`src/rtl/comparator_seq_if.sv`:
```
// rtl/comparator_seq_if.sv - req/fin handshake bundle for the sequential magnitude comparator
interface comparator_seq_if #(
  parameter int Width = 32
);
  logic             req;
  logic             sgn;
  logic [Width-1:0] x;
  logic [Width-1:0] y;
  logic             fin;
  logic             busy;
  logic             bigger;
  logic             equal;
  logic             smaller;

  modport master (
    output req, sgn, x, y,
    input  fin, busy, bigger, equal, smaller
  );

  modport slave (
    input  req, sgn, x, y,
    output fin, busy, bigger, equal, smaller
  );
endinterface

```
`src/rtl/comparator_seq.sv`:
```
// rtl/comparator_seq.sv - chunk-serial MSB-first magnitude comparator, unsigned or two's complement
module comparator_seq #(
  parameter int Width = 32,
  parameter int Digit = 8
) (
  input  logic             clk,
  input  logic             rst,
  comparator_seq_if.slave  bus
);
  localparam int C  = (Width + Digit - 1) / Digit;
  localparam int PW = C * Digit;
  localparam int IW = (C > 1) ? $clog2(C) : 1;

  typedef enum logic [1:0] {
    IDLE = 2'd0,
    CMP  = 2'd1,
    DONE = 2'd2
  } state_t;

  state_t                   state_q;
  logic [C-1:0][Digit-1:0]  x_q;
  logic [C-1:0][Digit-1:0]  y_q;
  logic [IW-1:0]            idx_q;
  logic                     fin_q;
  logic                     busy_q;
  logic [2:0]               res_q;

  logic [Width-1:0] x_s, y_s;
  logic [PW-1:0]    x_d, y_d;
  logic [Digit-1:0] x_chunk, y_chunk;

  // Flipping the sign bit maps two's complement order onto unsigned order;
  // padding above Width-1 is zero so the top chunk still compares correctly.
  always_comb begin
    x_s = bus.x;
    y_s = bus.y;
    if (bus.sgn) begin
      x_s[Width-1] = ~x_s[Width-1];
      y_s[Width-1] = ~y_s[Width-1];
    end
    x_d = '0;
    y_d = '0;
    x_d[Width-1:0] = x_s;
    y_d[Width-1:0] = y_s;
  end

  always_comb begin
    x_chunk = x_q[idx_q];
    y_chunk = y_q[idx_q];
  end

  always_ff @(posedge clk or posedge rst) begin
    if (rst) begin
      state_q <= IDLE;
      x_q     <= '0;
      y_q     <= '0;
      idx_q   <= '0;
      fin_q   <= 1'b0;
      busy_q  <= 1'b0;
      res_q   <= 3'b000;
    end else begin
      case (state_q)
        IDLE: begin
          if (bus.req) begin
            x_q     <= x_d;
            y_q     <= y_d;
            idx_q   <= IW'(C - 1);
            res_q   <= 3'b000;
            busy_q  <= 1'b1;
            state_q <= CMP;
          end
        end
        CMP: begin
          if (x_chunk > y_chunk) begin
            res_q   <= 3'b100;
            fin_q   <= 1'b1;
            busy_q  <= 1'b0;
            state_q <= DONE;
          end else if (x_chunk < y_chunk) begin
            res_q   <= 3'b001;
            fin_q   <= 1'b1;
            busy_q  <= 1'b0;
            state_q <= DONE;
          end else if (idx_q == '0) begin
            res_q   <= 3'b010;
            fin_q   <= 1'b1;
            busy_q  <= 1'b0;
            state_q <= DONE;
          end else begin
            idx_q   <= idx_q - 1'b1;
          end
        end
        DONE: begin
          // Flags stay held after the handshake closes; only a new capture clears them.
          if (!bus.req) begin
            fin_q   <= 1'b0;
            state_q <= IDLE;
          end
        end
        default: begin
          state_q <= IDLE;
          fin_q   <= 1'b0;
          busy_q  <= 1'b0;
        end
      endcase
    end
  end

  assign bus.fin     = fin_q;
  assign bus.busy    = busy_q;
  assign bus.bigger  = res_q[2];
  assign bus.equal   = res_q[1];
  assign bus.smaller = res_q[0];
endmodule

```
`src/flat_wrapper.sv`:
```
// flat-port wrapper written by rule: the top's interface ports become plain ports
module comparator_seq_flat 
#(
  parameter int Width = 32,
  parameter int Digit = 8
)
  (clk, rst, bus_req, bus_sgn, bus_x, bus_y, bus_fin, bus_busy, bus_bigger, bus_equal, bus_smaller);
  comparator_seq_if #(.Width(Width)) bus_i ();
  input  logic clk;
  input  logic rst;
  input wire logic [$bits(bus_i.req)-1:0] bus_req;
  input wire logic [$bits(bus_i.sgn)-1:0] bus_sgn;
  input wire logic [$bits(bus_i.x)-1:0] bus_x;
  input wire logic [$bits(bus_i.y)-1:0] bus_y;
  output wire logic [$bits(bus_i.fin)-1:0] bus_fin;
  output wire logic [$bits(bus_i.busy)-1:0] bus_busy;
  output wire logic [$bits(bus_i.bigger)-1:0] bus_bigger;
  output wire logic [$bits(bus_i.equal)-1:0] bus_equal;
  output wire logic [$bits(bus_i.smaller)-1:0] bus_smaller;
  assign bus_i.req = bus_req;
  assign bus_i.sgn = bus_sgn;
  assign bus_i.x = bus_x;
  assign bus_i.y = bus_y;
  assign bus_fin = bus_i.fin;
  assign bus_busy = bus_i.busy;
  assign bus_bigger = bus_i.bigger;
  assign bus_equal = bus_i.equal;
  assign bus_smaller = bus_i.smaller;
  comparator_seq #(.Width(Width), .Digit(Digit)) u_core (.clk(clk), .rst(rst), .bus(bus_i));
endmodule
```
`config.mk`:
```
export PLATFORM = asap7
export DESIGN_NAME = comparator_seq_flat
export DESIGN_NICKNAME = d
export VERILOG_FILES = /design/src/rtl/comparator_seq_if.sv /design/src/rtl/comparator_seq.sv /design/src/flat_wrapper.sv
export SDC_FILE = /design/constraint.sdc
export NUM_CORES = 1
export LEC_CHECK = 0
export BUFFER_PORTS_ARGS = -buffer_cell BUFx4_ASAP7_75t_R
export CORE_MARGIN = 1
export CORE_UTILIZATION = 50
export CORNER = TC
export CTS_CLUSTER_DIAMETER = 5
export DETAILED_ROUTE_END_ITERATION = 8
export MAX_ROUTING_LAYER = M5
export PLACE_DENSITY = 0.82
export SYNTH_ARGS = -nofsm -noshare
export SYNTH_HDL_FRONTEND = slang
export SYNTH_SLANG_ARGS = --single-unit
```
`constraint.sdc`:
```
# times in ps, capacitances in fF
create_clock -name clk -period 330 [get_ports clk]
set_input_delay 66 -clock clk [delete_from_list [all_inputs] [get_ports clk]]
set_output_delay 66 -clock clk [all_outputs]
set_load 2 [all_outputs]
```
==> impl_metrics.json, run 1 <==
{
  "p_clk_share_pct": 11.4,
  "die_h_um": 12.9,
  "maxCapViolCount": 0,
  "hold_class": "input pin to asynchronous set/reset pin",
  "gr-usage-m3_pct": 17.1,
  "htreeDepth": 3,
  "vdd_ir_drop_max_mv": 9.63,
  "reg2reg_slack_ps": -39,
  "post-route-min-period_ps": 369,
  "die_x_um": 12.9,
  "viasPerCell": 6.39,
  "cpMostUsedCell": "OR3x1",
  "violations": "setup timing",
  "synth_area_leaders": "DFFASRHQNx1, NAND2x1, OA21x2",
  "synth_xor_area_share_pct": 2.96,
  "dr.pass1.iters": 4,
  "swShare_pct": 35.3,
  "root_buffer": "BUFx4",
  "yosysSeqAreaShare_pct": 46.4,
  "cp_top_family": "simple AND/OR/NAND/NOR gates",
  "m4_usage_pct": 2.14,
  "path_buf_inv": 2,
  "cts_max_path_buffers": 2,
  "cp.arrival_ps": 426,
  "wire_per_inst_um": 1.74,
  "p_leak_nw": 58.4,
  "final_cell_area_um2": 77.2,
  "hold_viol": 0,
  "layout_setup_ws_ps": -39.0,
  "p_per_area_mw_per_mm2": 20900,
  "fmax_mhz": 2710,
  "power_mw": 1.61,
  "yosys_warnings": 1,
  "layout_common_cells": "NAND2x1, BUFx4, DFFASRHQNx1, TIEHIx1, OA21x2",
  "postSynthAreaPerCell_um2": 0.152,
  "finalWirelength_um": 1140,
  "p_int_mw": 1.04,
  "layout_commonest_cell": "NAND2x1",
  "rsz0062_at_grt": "yes",
  "fin_skew_ps": 4.81,
  "drc": 0,
  "pwr-share-comb_pct": 54.3,
  "ys_seq_elements": 73,
  "start_kind": "flip-flop",
  "synth_area_leader_cell": "DFFASRHQNx1",
  "yosysUniqueCellTypes": 33,
  "slew_viol_final": 0,
  "port_buffers": 72,
  "netlist_instances": 393,
  "synth_top_area_share_pct": 46.4,
  "layout-drive-gt1-share_pct": 47.7,
  "yosys.area_share.adder_pct": 0.660,
  "syn_area_um2": 59.6,
  "rows": 40,
  "place_hpwl_um": 844,
  "synth_comb_area_leader": "compound AO/OA/AOI/OAI gates",
  "ios": 73,
  "worstPathCellList": "BUFx3 -> BUFx6f -> AND2x4 -> AO211x2 -> OA211x2 -> OR4x1 -> OR3x1 -> OR3x1 -> AO32x1",
  "grt_pass1_vias": 4037,
  "p_switching_mw": 0.570,
  "grt_util_all_layers_pct": 11.4,
  "syn2layout_area_growth_pct": 29.4,
  "coreArea_um2": 117,
  "drtAntennaViolNets": 0,
  "m2_usage_pct": 20.1,
  "vias": 4169,
  "grt-ovfl-total": 0,
  "diodes": 0,
  "max_stage_delay_ps": 72,
  "worstSetupPathType": "flip-flop to flip-flop",
  "cts_made_buffers": 9,
  "insertion_delay_ps": 64,
  "status": "finished with violations",
  "slowest_stage": "DFFASRHQNx1",
  "cp_max_fo": 6,
  "fillers": 583,
  "cts_tree": "built",
  "slew-limit-headroom_pct": 48.2,
  "crit_required_ps": 387,
  "pwr-share-seq_pct": 34.3,
  "busiest_layer": "M2",
  "yosys.area_share.simple_pct": 17.7,
  "synth_compound_area_share_pct": 25.9,
  "fin_crit_sh_pct": 112,
  "fin_nets": 635,
  "worst-slew-pin-transition_ps": 166,
  "dieArea_um2": 167,
  "clock_sinks": 73,
  "drt-initial-drc-count": 176,
  "start_util_pct": 50.9,
  "worstSetupEndpointType": "flip-flop",
  "grt_max_degree": 85,
  "grt_pass1_wl_um": 1880,
  "placed_area_um2": 73.3,
  "clk_pin_slew_ps": 23,
  "gp_congestion": 0.652,
  "finalSetupViolations": 9
}
## metal layers
metal / vias to the layer above / wire (um) / share of wire [%]
M1: 1597 / - / -
M2: 2272 / 421 / 37
M3: 244 / 562 / 49
M4: 56 / 96 / 8.4
M5: 0 / 56 / 4.9
M6: 0 / 0 / 0
M7: - / 0 / 0
## power by group through the flow
stage / sequential [mW] / clock (mW) / combinational (mW)
detailed placement: 0.561 / 0 / 0.815
global placement: 0.560 / 0 / 0.803
finish: 0.554 / 0.183 / 0.877
CTS: 0.554 / 0.186 / 0.864
global route: 0.562 / 0.194 / 0.912
floorplan: 0.545 / 0 / 0.685
## cell type report
cell class	count	area, um2	area share (%)
multi-input cells	262	28.5	37.0
well taps	80	2.33	3.02
tie cells	73	3.19	4.14
flip-flops and latches	73	27.7	35.9
clock buffers	13	1.57	2.04
inverters	33	1.49	1.93
repair buffers	115	12.1	15.7
clock inverters	3	0.248	0.321
## cells by family (layout without fill, tap and decap cells)
kind of cell    count (synthesis)  count (layout)
flops                          73              73
xor+xnor                       11              11
simple gates                  119             119
compound gates                129             129
buf+inv                        57             164
other cells                     1              73
fa+ha+maj                       3               3
## synth_stat cells, drive strengths merged
| master | n |
|---|---|
| NAND2 | 87 |
| DFFASRHQN | 73 |
| OA21 | 65 |
| INV | 33 |
| OA211 | 25 |
| BUF | 24 |
| AND2 | 11 |
| AO21 | 10 |
| AO211 | 8 |
| NOR2 | 6 |
| OAI21 | 6 |
| OR2 | 6 |
| XOR2 | 6 |
| XNOR2 | 5 |
| AO32 | 4 |
| AOI211 | 3 |
| MAJ | 3 |
| OR3 | 3 |
| OR4 | 3 |
| AO31 | 2 |
| AOI22 | 2 |
| AND3 | 1 |
| AND4 | 1 |
| AO221 | 1 |
| AO22 | 1 |
| AOI221 | 1 |
| NOR3 | 1 |
| OA31 | 1 |
| TIEHI | 1 |
## worst paths after layout
| check | to | start | cells past startpoint |
|---|---|---|---|
| setup / recovery | u_core.res_q[0] | u_core.idx_q[0] | 9 |
| hold / removal | u_core.x_q[22] | rst | 2 |
| setup reg to reg | u_core.res_q[0] | u_core.idx_q[0] | 9 |
| hold reg to reg | u_core.bus.busy | u_core.bus.busy | 1 |
| max in group asynchronous | u_core.res_q[0] | rst | 3 |
| min in group clk | u_core.y_q[4] | bus_y[4] | 2 |
## timing repair
action                                  CTS  global route
resized for setup                        16             2
setup buffers                             9             1
endpoints found under the setup margin    9             9
hold buffers                              0             0
hold endpoints to repair                  0             0
cloned                                    3             0
pin swaps                                 7             4
## stage by stage
step	hold slack, ps	instances	utilization [%]	worst slack, ps	setup TNS [ps]
floorplan	57.8	465	-	-18.1	-89.7
global placement	60.4	623	62.5	-32.5	-234
detailed placement	61.0	623	62.5	-37.2	-277
CTS	25.1	651	65.7	-35.6	-247
global route	23.1	652	65.8	-46.4	-354
finish	25.2	652	65.8	-39.0	-285
## registers in the layout, summed over array words and instances, names as in the netlist
| register | count |
|---|---|
| u_core.y_q | 32 |
| u_core.bus.fin | 1 |
| u_core.idx_q | 2 |
| u_core.state_q | 2 |
| u_core.bus.busy | 1 |
| u_core.res_q | 3 |
| u_core.x_q | 32 |
Note: power is estimated with default switching activity, not from simulation.
==> inputs of run 2 (changes only) <==
Settings changed: ABC_AREA set to 1, PLACE_DENSITY 0.82 to 0.81, RECOVER_POWER set to 25.
==> impl_metrics.json, run 2 <==
{
  "grt_util_all_layers_pct": 10.9,
  "cp_top_family": "simple AND/OR/NAND/NOR gates",
  "whs_path_depth": 2,
  "htreeDepth": 3,
  "fin_nets": 664,
  "hold_class": "input pin to flip-flop",
  "cp.arrival_ps": 386,
  "grt_max_degree": 80,
  "finalSetupViolations": 8,
  "clock_sinks": 73,
  "drc": 0,
  "start_kind": "flip-flop",
  "m2_usage_pct": 19.6,
  "synthTopCellsByCount": "NOR2x1, DFFASRHQNx1, AO21x1",
  "synth_top_area_share_pct": 43.4,
  "rows": 41,
  "p_int_mw": 1.12,
  "slowest_stage": "DFFASRHQNx1",
  "cts_tree": "built",
  "async_flop_share_pct": 100,
  "cp_max_fo": 6,
  "post-route-min-period_ps": 342,
  "wire_per_inst_um": 1.68,
  "viasPerCell": 6.24,
  "grt-ovfl-total": 0,
  "crit_path_start": "u_core.idx_q[0]",
  "swShare_pct": 44.1,
  "insertion_delay_ps": 63,
  "pwr-share-seq_pct": 27.7,
  "max_stage_delay_ps": 64,
  "postLayoutCoreUtil_pct": 64.0,
  "vias": 4264,
  "violations": "slew limit, setup timing",
  "setup_tns_ps": -82.1,
  "port_buffers": 72,
  "fin_skew_ps": 4.70,
  "worstSetupEndpointType": "flip-flop",
  "fin_crit_sh_pct": 104,
  "start_util_pct": 51.3,
  "rr_startpoint": "u_core.idx_q[0]",
  "netlist_instances": 430,
  "ys.flop_type": "DFFASRHQNx1",
  "reg_top3": "u_core.x_q x32, u_core.y_q x32, u_core.res_q x3",
  "ys_seq_elements": 73,
  "hold_buffers": 0,
  "vdd_ir_drop_max_mv": 12.3,
  "yosys_warnings": 1,
  "status": "finished with violations",
  "diodes": 0,
  "clk_pin_slew_ps": 24,
  "grt_pass1_vias": 4192,
  "p_per_area_mw_per_mm2": 25300,
  "worstPathCellList": "BUFx6f -> BUFx12f -> BUFx12f -> OAI21x1 -> NOR2x2 -> NOR2x2 -> NAND2x1 -> AOI21x1 -> NAND2x1 -> NOR2x1 -> NAND2x1 -> OAI21x1 -> OAI21x1 -> NAND2x2",
  "place_hpwl_um": 873,
  "ff2ff_path_depth": 14,
  "hold_start": "bus_y[15]",
  "power_mw": 2.01,
  "drt-initial-drc-count": 87,
  "hold_viol": 0,
  "rsz0062_at_grt": "yes",
  "die_x_um": 13.3,
  "worstSetupPathType": "flip-flop to flip-flop",
  "cts_made_buffers": 9,
  "gr-usage-m3_pct": 16.5,
  "place_ws_ps": -31.0,
  "pwr-share-comb_pct": 63.4,
  "p_leak_nw": 52.1,
  "ios": 73,
  "cts_max_path_buffers": 2,
  "worst-slew-pin-transition_ps": 336,
  "layout_common_cells": "NOR2x1, BUFx4, DFFASRHQNx1, TIEHIx1, AO21x1",
  "root_buffer": "BUFx4",
  "postSynthAreaPerCell_um2": 0.148,
  "dr.pass1.iters": 2,
  "path_buf_inv": 3,
  "yosysUniqueCellTypes": 31,
  "crit_required_ps": 374,
  "cp.depth": 14,
  "slew-limit-headroom_pct": -4.94,
  "maxCapViolCount": 0,
  "synth_area_leader_cell": "DFFASRHQNx1",
  "dieArea_um2": 177,
  "synth_area_leaders": "DFFASRHQNx1, NOR2x1, AO21x1",
  "drtAntennaViolNets": 0,
  "p_clk_share_pct": 9.0,
  "syn_area_um2": 63.7,
  "syn2layout_area_growth_pct": 24.8,
  "layout-drive-gt1-share_pct": 28.3,
  "die_h_um": 13.3,
  "fillers": 652,
  "m4_usage_pct": 2.15,
  "layout_setup_ws_ps": -12.4,
  "synth.most_common_cell": "NOR2x1",
  "layout_commonest_cell": "NOR2x1",
  "finalWirelength_um": 1150,
  "busiest_layer": "M2",
  "p_switching_mw": 0.886,
  "coreArea_um2": 124,
  "gp_congestion": 0.577,
  "yosysSeqAreaShare_pct": 43.4,
  "fmax_mhz": 2920,
  "slew_viol_final": 74,
  "grt_pass1_wl_um": 1930
}
[run 2: cell count changes in the layout (fill, tap and decap cells not counted), moves of 9 or more]
cell | before | now
AO21x1 | 6 | 65
AOI21x1 | 0 | 11
BUFx3 | 29 | 20
NAND2x1 | 86 | 15
NOR2x1 | 6 | 110
NOR2x2 | 0 | 14
OA211x2 | 25 | 0
OA21x2 | 65 | 4
OAI21x1 | 6 | 44
OAI22x1 | 0 | 9
[run 2: path summary, 6_finish.rpt]
| kind | slack (ps) | end |
|---|---|---|
| setup / recovery | -12 | u_core.res_q[1] |
| hold reg to reg | 58 | u_core.bus.fin |
| hold / removal | 28 | u_core.y_q[15] |
| max in group asynchronous | 164 | u_core.res_q[0] |
| min in group asynchronous | 94 | u_core.y_q[1] |
| setup reg to reg | -12 | u_core.res_q[1] |
[run 2: power groups by stage]
| stage | logic [mW] | clock network [mW] | registers [mW] |
|---|---|---|---|
| after floorplan | 1.07 | 0 | 0.548 |
| after global placement | 1.19 | 0 | 0.565 |
| after detailed placement | 1.21 | 0 | 0.565 |
| after CTS | 1.27 | 0.182 | 0.556 |
| after global routing | 1.33 | 0.190 | 0.564 |
| final | 1.27 | 0.180 | 0.556 |
[run 2: stage by stage]
| stage | cell area [um2] | hold WS, ps | instances |
|---|---|---|---|
| finish | 79.5 | 27.8 | 683 |
| global route | 79.5 | 23.7 | 683 |
| CTS | 79.6 | 27.3 | 683 |
| detailed placement | 76.7 | 58.3 | 662 |
| global placement | 76.7 | 58.2 | 662 |
| floorplan | 66.9 | 54.8 | 502 |
[run 2: layer usage]
metal,vias up,wire (um)
M1,1654,-
M3,228,571
M2,2325,441
M6,0,0
M5,0,46
M7,-,0
M4,57,85
[run 2: area by class of cell]
cell class,count,area (um2),area share [%]
flip-flops and latches,73,27.7,34.8
multi-input cells,307,31.6,39.7
repair buffers,107,11.6,14.6
inverters,25,1.34,1.69
clock buffers,15,1.69,2.13
clock inverters,1,0.0875,0.110
well taps,82,2.39,3.01
tie cells,73,3.19,4.01
[run 2: cell families (layout without fill, tap and decap cells)]
group / Yosys count / in the layout / synth area share [%]
simple gates: 156 / 156 / 23.6
compound gates: 135 / 135 / 22.1
buf+inv: 49 / 148 / 6.95
xor+xnor: 13 / 13 / 3.29
fa+ha+maj: 3 / 3 / 0.618
flops: 73 / 73 / 43.4
other cells: 1 / 73 / 0.0686
[run 2: timing repair]
item / CTS / global route
endpoints found under the setup margin: 9 / 9
resized for setup: 8 / 2
endpoints found under the hold margin: 0 / 0
pin swaps: 16 / 15
setup buffers: 5 / 0
